$ cat src/rtl/alu_mc_pkg.sv
`default_nettype none
// ============================================================================
// Module   : alu_mc_pkg
// Purpose  : Shared definitions for the multi-cycle ALU: op-code constants,
//            FSM state encoding and the helper that tells which ops go
//            through the iterative datapath.
// Config   : ALU_MC_DIV_EN -- when defined, DIVU is an iterative op;
//            otherwise op 10 is treated as illegal.
// Revision : 1.0 - initial release
// ============================================================================
package alu_mc_pkg;

  localparam logic [3:0] OP_ADD  = 4'd0;
  localparam logic [3:0] OP_SUB  = 4'd1;
  localparam logic [3:0] OP_AND  = 4'd2;
  localparam logic [3:0] OP_OR   = 4'd3;
  localparam logic [3:0] OP_XOR  = 4'd4;
  localparam logic [3:0] OP_SLL  = 4'd5;
  localparam logic [3:0] OP_SRL  = 4'd6;
  localparam logic [3:0] OP_SRA  = 4'd7;
  localparam logic [3:0] OP_ROL  = 4'd8;
  localparam logic [3:0] OP_MUL  = 4'd9;
  localparam logic [3:0] OP_DIVU = 4'd10;

  typedef logic [1:0] state_t;
  localparam state_t ST_IDLE = 2'd0;
  localparam state_t ST_ITER = 2'd1;
  localparam state_t ST_DONE = 2'd2;

  // True for ops that need the WIDTH-step iteration datapath.
  function automatic logic is_iter_op(input logic [3:0] op);
`ifdef ALU_MC_DIV_EN
    return (op == OP_MUL) || (op == OP_DIVU);
`else
    return (op == OP_MUL);
`endif
  endfunction

endpackage
`default_nettype wire

$ cat src/rtl/alu_mc_iter.sv
`default_nettype none
// ============================================================================
// Module   : alu_mc_iter
// Purpose  : Shared shift-add multiply / restoring-divide iteration engine.
//            start_i loads the operands; WIDTH iterations follow (counter
//            WIDTH-1 down to 0). done_o is high during the last iteration,
//            and lo_o/hi_o then carry that iteration's final values so the
//            caller can capture them on the same edge.
// Ports    : clk, rst_n (async, active low), start_i, is_div_i, a_i, b_i,
//            done_o, lo_o (product low / quotient), hi_o (product high /
//            remainder).
// Config   : ALU_MC_DIV_EN -- enables the restoring-divide step.
// Revision : 1.0 - initial release
// ============================================================================
module alu_mc_iter
  import alu_mc_pkg::*;
#(
  parameter int WIDTH = 16
) (
  input  logic             clk,
  input  logic             rst_n,
  input  logic             start_i,
  input  logic             is_div_i,
  input  logic [WIDTH-1:0] a_i,
  input  logic [WIDTH-1:0] b_i,
  output logic             done_o,
  output logic [WIDTH-1:0] lo_o,
  output logic [WIDTH-1:0] hi_o
);

  localparam int CW = $clog2(WIDTH);

  logic             busy_q;
  logic [CW-1:0]    cnt_q;
  logic [WIDTH-1:0] acc_q;   // product high half / partial remainder
  logic [WIDTH-1:0] lo_q;    // multiplier / dividend shifting into quotient
  logic [WIDTH-1:0] opb_q;   // multiplicand / divisor
  logic [WIDTH-1:0] acc_d;
  logic [WIDTH-1:0] lo_d;
  logic [WIDTH:0]   w_sum;

`ifdef ALU_MC_DIV_EN
  logic             div_q;
  logic [WIDTH:0]   w_trial;
`else
  logic             w_unused_div;
  assign w_unused_div = is_div_i;
`endif

  always_comb begin
    // Multiply step: add multiplicand when the multiplier LSB is set, then
    // shift {carry, acc, lo} right by one.
    w_sum = {1'b0, acc_q} + {1'b0, (lo_q[0] ? opb_q : {WIDTH{1'b0}})};
    acc_d = w_sum[WIDTH:1];
    lo_d  = {w_sum[0], lo_q[WIDTH-1:1]};
`ifdef ALU_MC_DIV_EN
    // Restoring divide step: shift the next dividend bit into the remainder
    // and subtract; a borrow (MSB set) means restore and record a 0.
    w_trial = {acc_q, lo_q[WIDTH-1]} - {1'b0, opb_q};
    if (div_q) begin
      acc_d = w_trial[WIDTH] ? {acc_q[WIDTH-2:0], lo_q[WIDTH-1]} : w_trial[WIDTH-1:0];
      lo_d  = {lo_q[WIDTH-2:0], ~w_trial[WIDTH]};
    end
`endif
  end

  always_ff @(posedge clk or negedge rst_n) begin
    if (!rst_n) begin
      busy_q <= 1'b0;
      cnt_q  <= '0;
      acc_q  <= '0;
      lo_q   <= '0;
      opb_q  <= '0;
`ifdef ALU_MC_DIV_EN
      div_q  <= 1'b0;
`endif
    end else if (start_i) begin
      busy_q <= 1'b1;
      cnt_q  <= CW'(WIDTH - 1);
      acc_q  <= '0;
      lo_q   <= a_i;
      opb_q  <= b_i;
`ifdef ALU_MC_DIV_EN
      div_q  <= is_div_i;
`endif
    end else if (busy_q) begin
      acc_q <= acc_d;
      lo_q  <= lo_d;
      cnt_q <= cnt_q - 1'b1;
      if (cnt_q == '0) busy_q <= 1'b0;
    end
  end

  assign done_o = busy_q && (cnt_q == '0);
  assign lo_o   = lo_d;
  assign hi_o   = acc_d;

endmodule
`default_nettype wire

$ cat src/rtl/alu_mc.sv
`default_nettype none
// ============================================================================
// Module   : alu_mc
// Purpose  : Multi-cycle ALU behind valid/ready handshakes. Single-cycle ops
//            (add/sub/logic/shift/rotate) complete in one cycle; MUL and
//            DIVU run WIDTH iterations in alu_mc_iter (latency WIDTH+1).
// Ports    : clk, rst_n (async, active low)
//            in_valid_i/in_ready_o, op_i, a_i, b_i, cin_i   -- request
//            out_valid_o/out_ready_i, result_o, result_hi_o,
//            cout_o, ofl_o, zero_o, neg_o, dz_o            -- response
// Config   : ALU_MC_DIV_EN -- when undefined the divider is removed and
//            op 10 behaves as an illegal op.
// Revision : 1.0 - initial release
// ============================================================================
module alu_mc
  import alu_mc_pkg::*;
#(
  parameter int WIDTH = 16,
  parameter int SHW   = $clog2(WIDTH)
) (
  input  logic             clk,
  input  logic             rst_n,
  input  logic             in_valid_i,
  output logic             in_ready_o,
  input  logic [3:0]       op_i,
  input  logic [WIDTH-1:0] a_i,
  input  logic [WIDTH-1:0] b_i,
  input  logic             cin_i,
  output logic             out_valid_o,
  input  logic             out_ready_i,
  output logic [WIDTH-1:0] result_o,
  output logic [WIDTH-1:0] result_hi_o,
  output logic             cout_o,
  output logic             ofl_o,
  output logic             zero_o,
  output logic             neg_o,
  output logic             dz_o
);

  state_t           state_q, state_d;
  logic [WIDTH-1:0] result_q, result_d;
  logic [WIDTH-1:0] hi_q, hi_d;
  logic             cout_q, cout_d;
  logic             ofl_q, ofl_d;
  logic             zero_q, zero_d;
  logic             neg_q, neg_d;
  logic             dz_q, dz_d;

  logic [SHW-1:0]     w_sh;
  logic [WIDTH-1:0]   w_opb;
  logic [WIDTH:0]     w_sum;
  logic [2*WIDTH-1:0] w_rot;
  logic [WIDTH-1:0]   w_res, w_hi;
  logic               w_cout, w_ofl, w_dz;
  logic               w_div0, w_iter_go, w_start;
  logic               w_iter_done;
  logic [WIDTH-1:0]   w_iter_lo, w_iter_hi;

  assign w_sh  = b_i[SHW-1:0];
  // SUB reuses the adder with inverted B and a forced carry-in.
  assign w_opb = (op_i == OP_SUB) ? ~b_i : b_i;
  assign w_sum = {1'b0, a_i} + {1'b0, w_opb}
               + {{WIDTH{1'b0}}, ((op_i == OP_SUB) ? 1'b1 : cin_i)};
  // Rotate-left: upper half of the doubled operand shifted left.
  assign w_rot = {a_i, a_i} << w_sh;

  // Divide by zero is resolved immediately instead of iterating.
  assign w_div0    = (op_i == OP_DIVU) && (b_i == '0);
  assign w_iter_go = is_iter_op(op_i) && !w_div0;
  assign w_start   = (state_q == ST_IDLE) && in_valid_i && w_iter_go;

  always_comb begin
    w_res  = '0;
    w_hi   = '0;
    w_cout = 1'b0;
    w_ofl  = 1'b0;
    w_dz   = 1'b0;
    case (op_i)
      OP_ADD, OP_SUB: begin
        w_res  = w_sum[WIDTH-1:0];
        w_cout = w_sum[WIDTH];
        w_ofl  = (a_i[WIDTH-1] == w_opb[WIDTH-1]) && (w_sum[WIDTH-1] != a_i[WIDTH-1]);
      end
      OP_AND: w_res = a_i & b_i;
      OP_OR:  w_res = a_i | b_i;
      OP_XOR: w_res = a_i ^ b_i;
      OP_SLL: w_res = a_i << w_sh;
      OP_SRL: w_res = a_i >> w_sh;
      OP_SRA: w_res = $unsigned($signed(a_i) >>> w_sh);
      OP_ROL: w_res = w_rot[2*WIDTH-1:WIDTH];
`ifdef ALU_MC_DIV_EN
      // Only reached as a single-cycle op when the divisor is zero.
      OP_DIVU: begin
        w_res = '1;
        w_hi  = a_i;
        w_dz  = 1'b1;
      end
`endif
      default: ;  // illegal ops: all-zero result and flags
    endcase
  end

  alu_mc_iter #(
    .WIDTH (WIDTH)
  ) u_iter (
    .clk      (clk),
    .rst_n    (rst_n),
    .start_i  (w_start),
    .is_div_i (op_i == OP_DIVU),
    .a_i      (a_i),
    .b_i      (b_i),
    .done_o   (w_iter_done),
    .lo_o     (w_iter_lo),
    .hi_o     (w_iter_hi)
  );

  always_comb begin
    state_d  = state_q;
    result_d = result_q;
    hi_d     = hi_q;
    cout_d   = cout_q;
    ofl_d    = ofl_q;
    zero_d   = zero_q;
    neg_d    = neg_q;
    dz_d     = dz_q;
    case (state_q)
      ST_IDLE: begin
        if (in_valid_i) begin
          if (w_iter_go) begin
            state_d = ST_ITER;
          end else begin
            state_d  = ST_DONE;
            result_d = w_res;
            hi_d     = w_hi;
            cout_d   = w_cout;
            ofl_d    = w_ofl;
            zero_d   = (w_res == '0);
            neg_d    = w_res[WIDTH-1];
            dz_d     = w_dz;
          end
        end
      end
      ST_ITER: begin
        if (w_iter_done) begin
          state_d  = ST_DONE;
          result_d = w_iter_lo;
          hi_d     = w_iter_hi;
          cout_d   = 1'b0;
          ofl_d    = 1'b0;
          zero_d   = (w_iter_lo == '0);
          neg_d    = w_iter_lo[WIDTH-1];
          dz_d     = 1'b0;
        end
      end
      ST_DONE: if (out_ready_i) state_d = ST_IDLE;
      default: state_d = ST_IDLE;
    endcase
  end

  always_ff @(posedge clk or negedge rst_n) begin
    if (!rst_n) begin
      state_q  <= ST_IDLE;
      result_q <= '0;
      hi_q     <= '0;
      cout_q   <= 1'b0;
      ofl_q    <= 1'b0;
      zero_q   <= 1'b1;
      neg_q    <= 1'b0;
      dz_q     <= 1'b0;
    end else begin
      state_q  <= state_d;
      result_q <= result_d;
      hi_q     <= hi_d;
      cout_q   <= cout_d;
      ofl_q    <= ofl_d;
      zero_q   <= zero_d;
      neg_q    <= neg_d;
      dz_q     <= dz_d;
    end
  end

  // Gated by rst_n so the block never advertises readiness while held in reset.
  assign in_ready_o  = (state_q == ST_IDLE) && rst_n;
  assign out_valid_o = (state_q == ST_DONE);
  assign result_o    = result_q;
  assign result_hi_o = hi_q;
  assign cout_o      = cout_q;
  assign ofl_o       = ofl_q;
  assign zero_o      = zero_q;
  assign neg_o       = neg_q;
  assign dz_o        = dz_q;

endmodule
`default_nettype wire

$ cat config.mk
export PLATFORM = asap7
export DESIGN_NAME = alu_mc
export DESIGN_NICKNAME = d
export VERILOG_FILES = /design/src/rtl/alu_mc_pkg.sv /design/src/rtl/alu_mc_iter.sv /design/src/rtl/alu_mc.sv
export SDC_FILE = /design/constraint.sdc
export NUM_CORES = 1
export LEC_CHECK = 0
export BUFFER_PORTS_ARGS = -buffer_cell BUFx2_ASAP7_75t_R
export CAP_MARGIN = 10
export CORE_MARGIN = 0.5
export CORE_UTILIZATION = 55
export CORNER = WC
export DETAILED_ROUTE_END_ITERATION = 10
export GPL_TIMING_DRIVEN = 0
export PLACE_DENSITY_LB_ADDON = 0.3
export SLEW_MARGIN = 5
export SYNTH_ARGS = -nofsm -noshare
export SYNTH_HDL_FRONTEND = slang
export SYNTH_SLANG_ARGS = --single-unit
export TNS_END_PERCENT = 20
$ cat constraint.sdc
# times in ps, capacitances in fF
create_clock -name clk -period 1100 [get_ports clk]
set_input_delay 165 -clock clk [delete_from_list [all_inputs] [get_ports clk]]
set_output_delay 165 -clock clk [all_outputs]
set_load 5 [all_outputs]
$ cat asap7_excerpts/config.mk
# Excerpt of asap7/config.mk
# The design's config.mk overrides what is set with ?=.
export DONT_USE_CELLS          = *x1p*_ASAP7* *xp*_ASAP7*
export DONT_USE_CELLS          += SDF* ICG*
export IO_PLACER_H             ?= M4
export IO_PLACER_V             ?= M5
export MIN_ROUTING_LAYER       ?= M2
export MIN_CLK_ROUTING_LAYER   ?= M4
export MAX_ROUTING_LAYER       ?= M7
$ cat asap7_excerpts/tech.lef
# Excerpt of asap7/lef/asap7_tech_1x_201209.lef
LAYER M1
  TYPE ROUTING ;
  DIRECTION VERTICAL ;
  PITCH 0.036 ;
  WIDTH 0.018 ;
END M1
LAYER M2
  TYPE ROUTING ;
  DIRECTION HORIZONTAL ;
  WIDTH 0.018 ;
  PITCH 0.045 0.036 ;
END M2
LAYER M3
  TYPE ROUTING ;
  DIRECTION VERTICAL ;
  PITCH 0.036 ;
  WIDTH 0.018 ;
END M3
LAYER M4
  TYPE ROUTING ;
  DIRECTION HORIZONTAL ;
  PITCH 0.048 ;
  WIDTH 0.024 ;
END M4
LAYER M5
  TYPE ROUTING ;
  DIRECTION VERTICAL ;
  PITCH 0.048 ;
  WIDTH 0.024 ;
END M5
LAYER M6
  TYPE ROUTING ;
  DIRECTION HORIZONTAL ;
  PITCH 0.064 ;
  WIDTH 0.032 ;
END M6
LAYER M7
  TYPE ROUTING ;
  DIRECTION VERTICAL ;
  PITCH 0.064 ;
  WIDTH 0.032 ;
  TYPE ROUTING ;
  DIRECTION VERTICAL ;
END M7
# Excerpt of asap7/lef/asap7sc7p5t_28_R_1x_220121a.lef
SITE asap7sc7p5t
  CLASS CORE ;
  SIZE 0.054 BY 0.270 ;
END asap7sc7p5t
$ cat asap7_excerpts/setRC.tcl
# Excerpt of asap7/setRC.tcl
# Resistance in kohm and capacitance in fF, per um of wire. Final timing uses extracted values instead.
set_layer_rc -layer M2 -resistance 4.62311E-02 -capacitance 1.84542E-01
set_layer_rc -layer M3 -resistance 3.63251E-02 -capacitance 1.53955E-01
set_layer_rc -layer M4 -resistance 2.03083E-02 -capacitance 1.89434E-01
set_layer_rc -layer M5 -resistance 1.93005E-02 -capacitance 1.71593E-01
set_layer_rc -layer M6 -resistance 1.18619E-02 -capacitance 1.76146E-01
set_layer_rc -layer M7 -resistance 1.25311E-02 -capacitance 1.47030E-01
set_wire_rc -signal -resistance 3.23151E-02 -capacitance 1.73323E-01
set_wire_rc -clock -resistance 5.13971E-02 -capacitance 1.44549E-01
$ cat asap7_excerpts/cells.lib
/* Excerpt of the cell library that the flow read, with its values unchanged. Cells: for some kinds
   of gate, the type with the most total area after synthesis. Some cells of the worst setup path
   after layout are included. Delay tables are given for some arcs of that path. Of an arc's
   conditions, only those that set its delay on the path are kept. The other tables are samples, cut
   to their first index points. Units and nominal conditions, the same in each file, are given once.
   Other cells, attributes and tables are omitted. */
/* asap7/lib/NLDM/asap7sc7p5t_AO_RVT_SS_nldm_211120.lib.gz */
library (asap7sc7p5t_AO_RVT_SS_nldm_211120) {
  delay_model : table_lookup;
  capacitive_load_unit (1,ff);
  leakage_power_unit : "1pW";
  time_unit : "1ps";
  voltage_unit : "1V";
  nom_temperature : 100;
  nom_voltage : 0.63;
  operating_conditions (PVT_0P63V_100C) {
    process : 1;
    temperature : 100;
    voltage : 0.63;
  }
  cell (AO21x1_ASAP7_75t_R) {
    area : 0.08748;
    leakage_power () {
      value : 1595.57;
    }
    pin (Y) {
      direction : output;
      function : "(A1 * A2) + (B)";
    }
    pin (A1) {
      direction : input;
      capacitance : 0.514506;
    }
    pin (A2) {
      direction : input;
      capacitance : 0.528252;
    }
    pin (B) {
      direction : input;
      capacitance : 0.529141;
    }
  }
}
/* asap7/lib/NLDM/asap7sc7p5t_INVBUF_RVT_SS_nldm_220122.lib.gz */
library (asap7sc7p5t_INVBUF_RVT_SS_nldm_211120) {
  cell (BUFx2_ASAP7_75t_R) {
    area : 0.0729;
    leakage_power () {
      value : 1885.9;
    }
    pin (Y) {
      direction : output;
      function : "A";
    }
    pin (A) {
      direction : input;
      capacitance : 0.5065;
    }
  }
}
/* asap7/lib/NLDM/asap7sc7p5t_OA_RVT_SS_nldm_211120.lib.gz */
library (asap7sc7p5t_OA_RVT_SS_nldm_211120) {
  power_lut_template (power_template_7x7_x1) {
    variable_1 : input_transition_time;
    variable_2 : total_output_net_capacitance;
  }
  cell (OA211x2_ASAP7_75t_R) {
    area : 0.11664;
    leakage_power () {
      value : 2244.72;
    }
    pin (Y) {
      direction : output;
      function : "(A1 * B * C) + (A2 * B * C)";
      internal_power () {
        related_pin : "C";
        when : "(!A1 * A2 * B)";
        rise_power (power_template_7x7_x1) {
          index_1 ("5, 10");
          index_2 ("1.44, 2.88");
          values ( \
            "0.144204, 0.147983", \
            "0.143526, 0.147316" \
          );
        }
      }
    }
    pin (A1) {
      direction : input;
      capacitance : 0.452518;
    }
    pin (A2) {
      direction : input;
      capacitance : 0.481403;
    }
    pin (B) {
      direction : input;
      capacitance : 0.364942;
    }
    pin (C) {
      direction : input;
      capacitance : 0.375156;
    }
  }
}
/* asap7/lib/NLDM/asap7sc7p5t_SEQ_RVT_SS_nldm_220123.lib */
library (asap7sc7p5t_SEQ_RVT_SS_nldm_220123) {
  power_lut_template (passive_power_template_7x1) {
    variable_1 : input_transition_time;
  }
  cell (DFFASRHQNx1_ASAP7_75t_R) {
    area : 0.37908;
    leakage_power () {
      value : 4004.39;
    }
    pin (QN) {
      direction : output;
      function : "IQN";
    }
    pin (CLK) {
      direction : input;
      capacitance : 0.433982;
      internal_power () {
        when : "(!D * !RESETN * !SETN * !QN)";
        rise_power (passive_power_template_7x1) {
          index_1 ("5, 10, 20");
          values ( \
            "0.212268, 0.210696, 0.208206" \
          );
        }
      }
    }
    pin (D) {
      direction : input;
      capacitance : 0.527811;
    }
    pin (RESETN) {
      direction : input;
      capacitance : 0.704025;
    }
    pin (SETN) {
      direction : input;
      capacitance : 1.02641;
    }
    ff (IQN,IQNN) {
      clear : "!SETN";
      clocked_on : "CLK";
      next_state : "!D";
      preset : "!RESETN";
    }
  }
}
/* asap7/lib/NLDM/asap7sc7p5t_SIMPLE_RVT_SS_nldm_211120.lib.gz */
library (asap7sc7p5t_SIMPLE_RVT_SS_nldm_211120) {
  lu_table_template (delay_template_7x7_x1) {
    variable_1 : input_net_transition;
    variable_2 : total_output_net_capacitance;
  }
  cell (OR2x2_ASAP7_75t_R) {
    area : 0.08748;
    pin (Y) {
      direction : output;
      function : "(A) + (B)";
      timing () {
        related_pin : "A";
        timing_sense : positive_unate;
        timing_type : combinational;
        cell_fall (delay_template_7x7_x1) {
          index_1 ("5, 10, 20, 40, 80, 160, 320");
          index_2 ("1.44, 2.88, 5.76, 11.52, 23.04, 46.08, 92.16");
          values ( \
            "35.482, 40.6937, 49.3193, 64.3653, 92.7919, 148.784, 260.431", \
            "36.8618, 42.101, 50.722, 65.7727, 94.2038, 150.192, 261.849", \
            "39.4118, 44.6492, 53.2617, 68.3489, 96.7655, 152.782, 264.424", \
            "44.2834, 49.4875, 58.1488, 73.2201, 101.653, 157.664, 269.293", \
            "52.104, 57.5934, 66.4009, 81.6684, 110.13, 166.133, 277.745", \
            "62.4248, 68.1651, 77.5249, 93.1923, 121.838, 177.845, 289.44", \
            "75.6178, 81.9792, 91.8812, 108.094, 137.037, 193.357, 305.081" \
          );
        }
      }
    }
    pin (A) {
      direction : input;
      capacitance : 0.473034;
    }
    pin (B) {
      direction : input;
      capacitance : 0.486821;
    }
  }
  cell (XNOR2x2_ASAP7_75t_R) {
    area : 0.16038;
    leakage_power () {
      value : 3279.96;
    }
    pin (Y) {
      direction : output;
      function : "(A * B) + (!A * !B)";
      timing () {
        related_pin : "A";
        timing_sense : negative_unate;
        timing_type : combinational;
        when : "!B";
        cell_rise (delay_template_7x7_x1) {
          index_1 ("5, 10, 20, 40, 80, 160, 320");
          index_2 ("1.44, 2.88, 5.76, 11.52, 23.04, 46.08, 92.16");
          values ( \
            "43.5186, 48.7581, 58.3856, 77.0491, 114.019, 187.816, 335.283", \
            "44.8623, 50.1019, 59.7303, 78.3941, 115.365, 189.161, 336.629", \
            "47.3637, 52.6125, 62.2542, 80.9059, 117.876, 191.675, 339.121", \
            "51.9142, 57.16, 66.8156, 85.4626, 122.457, 196.25, 343.72", \
            "58.4976, 63.6819, 73.3939, 92.0307, 129.006, 202.801, 350.283", \
            "66.9093, 72.1929, 81.8669, 100.535, 137.536, 211.328, 358.795", \
            "77.7018, 83.0555, 92.7222, 111.45, 148.43, 222.225, 370.129" \
          );
        }
      }
    }
    pin (A) {
      direction : input;
      capacitance : 0.902191;
    }
    pin (B) {
      direction : input;
      capacitance : 0.858791;
    }
  }
}
# ---- The excerpt's cells in the synthesized netlist
# cell_type n total_area_um2
set synth_cell_usage {}
lappend synth_cell_usage {DFFASRHQNx1 90 34.117}
lappend synth_cell_usage {OA211x2 95 11.081}
lappend synth_cell_usage {XNOR2x2 65 10.425}
lappend synth_cell_usage {AO21x1 115 10.060}
lappend synth_cell_usage {BUFx2 104 7.582}
lappend synth_cell_usage {OR2x2 36 3.149}
lappend synth_cell_usage {{types not in the excerpt (42)} 668 66.981}
lappend synth_cell_usage {{all cells} 1173 143.394}

# ---- Slew, load and delay along the final worst setup path
# Loads are pin plus wire capacitance. Wire resistance can move a delay away from a plain table lookup.
dict set report layout_path_start {
  path_kind {register to register}
  launch_clock_arrival_ps 97.7
}
# cell_type pins edges input_wire_delay_ps in_slew_ps fanout output_load_fF cell_delay_ps
set layout_path_arcs {}
lappend layout_path_arcs {DFFASRHQNx1 CLK->QN rise->fall 0.0 42.0 2 1.72 105.4}
lappend layout_path_arcs {BUFx6f A->Y fall->fall 0.1 48.1 11 9.63 44.3}
lappend layout_path_arcs {BUFx12f A->Y fall->fall 1.4 26.3 5 5.20 30.8}
lappend layout_path_arcs {BUFx12f A->Y fall->fall 0.3 12.5 10 9.61 27.9}
lappend layout_path_arcs {OR2x2 A->Y fall->fall 2.4 18.9 1 1.78 40.3}
lappend layout_path_arcs {FAx1 A->CON fall->rise 0.1 20.0 2 1.61 45.2}
lappend layout_path_arcs {INVx1 A->Y rise->fall 0.2 81.0 3 2.06 37.4}
lappend layout_path_arcs {OR4x1 D->Y fall->fall 0.2 41.1 1 0.55 61.5}
lappend layout_path_arcs {OA211x2 B->Y fall->fall 0.1 20.9 3 3.33 65.5}
lappend layout_path_arcs {OA211x2 A1->Y fall->fall 0.4 34.4 3 1.88 57.4}
lappend layout_path_arcs {AO22x2 A1->Y fall->fall 0.2 26.6 4 4.02 54.3}
lappend layout_path_arcs {AO31x2 A1->Y fall->fall 0.4 32.0 1 0.73 31.2}
lappend layout_path_arcs {AND4x2 C->Y fall->fall 0.1 10.7 3 2.84 32.4}
lappend layout_path_arcs {AO21x1 A2->Y fall->fall 0.6 21.4 4 2.14 41.5}
lappend layout_path_arcs {OA211x2 C->Y fall->fall 0.1 31.3 1 0.63 60.9}
lappend layout_path_arcs {OR4x1 B->Y fall->fall 0.0 20.1 2 1.80 65.1}
lappend layout_path_arcs {OAI21x1 A1->Y fall->rise 0.1 34.1 1 1.81 30.9}
lappend layout_path_arcs {FAx1 A->CON rise->fall 0.1 40.6 1 1.02 33.6}
lappend layout_path_arcs {XNOR2x2 A->Y fall->rise 0.1 43.1 1 0.94 50.6}
lappend layout_path_arcs {XNOR2x2 A->Y rise->fall 0.1 17.4 2 1.56 55.5}
lappend layout_path_arcs {NOR2x1 B->Y fall->rise 0.1 19.3 1 0.57 15.3}
lappend layout_path_arcs {AO21x1 B->Y rise->rise 0.0 23.0 1 0.53 24.5}
lappend layout_path_arcs {AND2x2 B->Y rise->rise 0.0 15.6 1 0.56 28.0}
dict set report layout_capture {
  t_arrival_ps 1144.5
  required_ps 1171.1
  slack_ps 26.7
}

==> summary.txt <==
Cells and area
  • Diodes inserted: 0
  • Post-route insts no fill: between 1000 and 1500
  • Design area: ~160 um2
  • Net total in the final layout: 1384
  • Layout area overhead: 10.6%
  • Fillers: ~1500
  • Layout Utilization: between 60% and 70%
  • Ratio of cells with drive above 1 in the final layout: 42.6%

Critical path
  • R2R setup slack: around 27 ps
  • Worst Path Max Fanout: 11
  • CP cell instances: BUFx6f > BUFx12f > BUFx12f > OR2x2 > FAx1 > INVx1 > OR4x1 > OA211x2 > OA211x2 > AO22x2 > AO31x2 > AND4x2 > AO21x1 > OA211x2 > OR4x1 > OAI21x1 > FAx1 > XNOR2x2 > XNOR2x2 > NOR2x1 > AO21x1 > AND2x2
  • Required time worst endpoint: ~1200 ps
  • CP Buf/Inv Count: 4
  • Max incr delay on CP: 105 ps
  • Worst setup EP type: register
  • Crit path kind: register to register
  • Most common cell on crit path: OA211x2
  • Slowest stage cell, crit path: DFFASRHQNx1
  • Critical path's top delay family: compound AO/OA/AOI/OAI gates
  • CP arrival: about 1100 ps
  • Startpoint Class: register

Synth
  • Post-synthesis simple-gate area fraction: 20.7%
  • Sequential element share of the synthesized area: 23.8%
  • Synth area leaders: DFFASRHQNx1 (24%), OA211x2 (7.7%), XNOR2x2 (7.3%), AO21x1 (7.0%), BUFx2 (5.3%)
  • Post-synthesis cell count: 1173
  • Synth area leader: DFFASRHQNx1
  • Avg Cell Area, Syn: between 0.1 and 0.15 um2
  • Ys async rst share: 100%
  • Synth unique cells: 48
  • Synth top area share: 23.8%
  • FF+latch count, synth: 90
  • Main synth FF type: DFFASRHQNx1
  • Post-synthesis compound-gate area fraction: 34.6%
  • XOR/XNOR Fraction of Synth Area: a little under a tenth
  • Main combinational cell family by area after synthesis: compound AO/OA/AOI/OAI gates
  • Adder-cell share of the synthesized area: between 1.5 and 2%
  • Yosys warns: 1
  • Syn Std Cell Area: 143 um2

Detailed routing
  • DRC Markers: 0
  • DRT Pass-1 Iters: 4
  • Drt wl/cell: 2.55 um
  • Antenna-violating nets left: 0
  • Vias per cell: a little over 8
  • Total number of vias: ~12000
  • Drt initial violations: between 300 and 400
  • Final Routed Wirelength: approximately 3.7 mm

STA
  • Crit share post-route: a little over nine tenths
  • Final Hold Vio Count: 0
  • Final setup viols: 0
  • Skew final: between 7 and 8 ps
  • Relative max-transition margin: between 50% and 60%
  • Final critical-path required period: between 1000 and 1500 ps
  • Min Hold Slack: ~76 ps
  • RSZ-0062 raised after global routing: false
  • Pins Over Slew Limit: 0
  • Setup TNS: 0 ps
  • Worst slew pin tran: 145 ps
  • Final setup margin: 26.7 ps
  • FMAX: between 900 and 1000 MHz

Floorplanning
  • Die Height: roughly 17 um
  • Core Footprint: ~260 um2
  • Die width: between 15 and 20 um
  • Die area: about 290 um2
  • Initial Util: 55.9%
  • Core Rows: 59
  • Ports: 80

Global route
  • Vias in the first global route: around 10000
  • Largest net degree at the start of global routing: 37
  • Gr usage total: approximately 15%
  • Global-route wire length before repair: between 5 and 6 mm
  • Grt ovf: 0

CTS
  • CTS buffer count: 9
  • H-Tree Depth: 3
  • Num Clock Sinks: 90
  • Clock Tree Root: BUFx4
  • CTS tree: done
  • Post-CTS sizing: 0
  • Clock-pin slew on the worst setup and hold paths: 45 ps
  • Worst-case clock buffer depth: 2
  • Later-pin clock latency in the skew report: 100 ps

Placement
  • Gpl congestion: 0.682
  • Worst slack, placed: -41.9 ps
  • Placed Instances: approximately 1400
  • Placed instance area: about 160 um2
  • Port bufs: between 50 and 60
  • Post-DP HPWL: 2.93 mm

Flow run
  • Max_cap viols: 0

Power
  • Design Power: around 0.54 mW
  • PwrDens: ~3400 mW/mm2
  • IR drop worst, VDD: ~2.7 mV
  • P_leak: roughly 1600 nW

Status
  • Outcome: finished clean

Min path
  • Tightest Hold Check Type: input pin to asynchronous set/reset pin
==> cells in the final DEF (no fill, tap or decap), types with 3 or more instances in the layout <==
cell type	count
AO32x1	9
AO21x1	115
OR5x1	3
AND4x1	19
XOR2x2	20
AO31x2	8
OA21x2	67
OAI21x1	22
OA31x2	4
AND3x1	33
XNOR2x2	65
BUFx3	8
NAND2x1	79
AOI211x1	8
OA222x2	3
MAJx2	12
AO221x1	22
OR4x1	9
AND2x2	47
FAx1	6
OA211x2	95
INVx1	108
AO22x1	14
BUFx2	164
DFFASRHQNx1	90
OAI22x1	17
BUFx4	10
OR2x2	36
NOR2x1	51
BUFx10	5
TIEHIx1	90
AOI221x1	3
AOI22x1	10
OR3x1	45
OA22x2	11
AOI21x1	11
==> power breakdown <==
group | internal, mW | switching, mW
Sequential | 0.105 | 0.0273
Clock | 0.0275 | 0.0273
Combinational | 0.180 | 0.167
==> final timing paths <==
path	from	endpoint	depth (start not counted)
min	rst_n	result_hi_o[11]$_DFFE_PN0P_	1
max reg2reg	u_iter.lo_q[0]$_DFFE_PN0P_	u_iter.acc_q[14]$_DFFE_PN0P_	22
min in group clk	result_hi_o[7]$_DFFE_PN0P_	result_hi_o[7]$_DFFE_PN0P_	1
max in group asynchronous	rst_n	u_iter.lo_q[3]$_DFFE_PN0P_	3
min reg2reg	result_hi_o[7]$_DFFE_PN0P_	result_hi_o[7]$_DFFE_PN0P_	1
max	u_iter.lo_q[0]$_DFFE_PN0P_	u_iter.acc_q[14]$_DFFE_PN0P_	22
==> cells in the mapped netlist, types with 9 or more instances <==
| master | count |
|---|---|
| NOR2x1 | 51 |
| AOI21x1 | 11 |
| OA211x2 | 95 |
| AND2x2 | 47 |
| AND4x1 | 19 |
| OAI21x1 | 22 |
| OA21x2 | 67 |
| AO21x1 | 115 |
| INVx1 | 108 |
| AO32x1 | 9 |
| AO22x1 | 14 |
| OAI22x1 | 17 |
| AND3x1 | 33 |
| OA22x2 | 11 |
| AO221x1 | 22 |
| XOR2x2 | 20 |
| OR4x1 | 9 |
| OR2x2 | 36 |
| DFFASRHQNx1 | 90 |
| NAND2x1 | 79 |
| AOI22x1 | 10 |
| MAJx2 | 12 |
| OR3x1 | 45 |
| XNOR2x2 | 65 |
| BUFx2 | 104 |
==> per-layer routing <==
layer  vias to the layer above  wire length [um]  GRT usage (%)  part of all wire (%)
M2                        6570              1290           36.3                    34
M4                         103               506           3.61                    14
M6                           0                 3              0                 0.080
M3                        1063              1840           30.2                    49
M5                           2                96           3.03                   2.6
M1                        4363                 -              -                     -
M7                           -                 0              0                     0
==> worst register-to-register path, stage by stage (launching register included) <==
cell         delay [ps]
DFFASRHQNx1         105
BUFx6f               44
BUFx12f              32
BUFx12f              28
OR2x2                43
FAx1                 45
INVx1                38
OR4x1                62
OA211x2              66
OA211x2              58
AO22x2               54
AO31x2               32
AND4x2               32
AO21x1               42
OA211x2              61
OR4x1                65
OAI21x1              31
FAx1                 34
XNOR2x2              51
XNOR2x2              56
NOR2x1               15
AO21x1               25
AND2x2               28
==> repair_timing <==
item                                    4_1_cts  5_1_grt
endpoints found under the setup margin        6        5
hold buffers                                  0        0
pin swaps                                    13       13
setup buffers                                 4        4
cloned                                        0        0
==> cells by family after synthesis <==
group | after synthesis
AO/OA/AOI/OAI | 424
XOR/XNOR | 85
adder cells (fa/ha/maj) | 18
buffers and inverters | 224
flip-flops | 90
other | 2
AND/OR/NAND/NOR | 330
==> state kept, by name, indices dropped and copies added (netlist names) <==
register,count
u_iter.cnt_q,4
u_iter.acc_q,16
u_iter.busy_q,1
u_iter.lo_q,16
result_o,16
result_hi_o,16
ofl_o,1
zero_o,1
cout_o,1
u_iter.opb_q,16
state_q,2
==> layout make-up <==
type,instances,area [um2],share of cell area (%)
multi-input cells,857,95.8,60.4
clock inverters,2,0.437,0.276
inverters,110,4.84,3.05
clock buffers,14,1.94,1.22
tie cells,91,3.98,2.51
repair buffers,67,5.41,3.41
plain buffers,111,8.66,5.46
well taps,118,3.44,2.17
flip-flops and latches,90,34.1,21.5
Power figures use the tool's default switching activity.
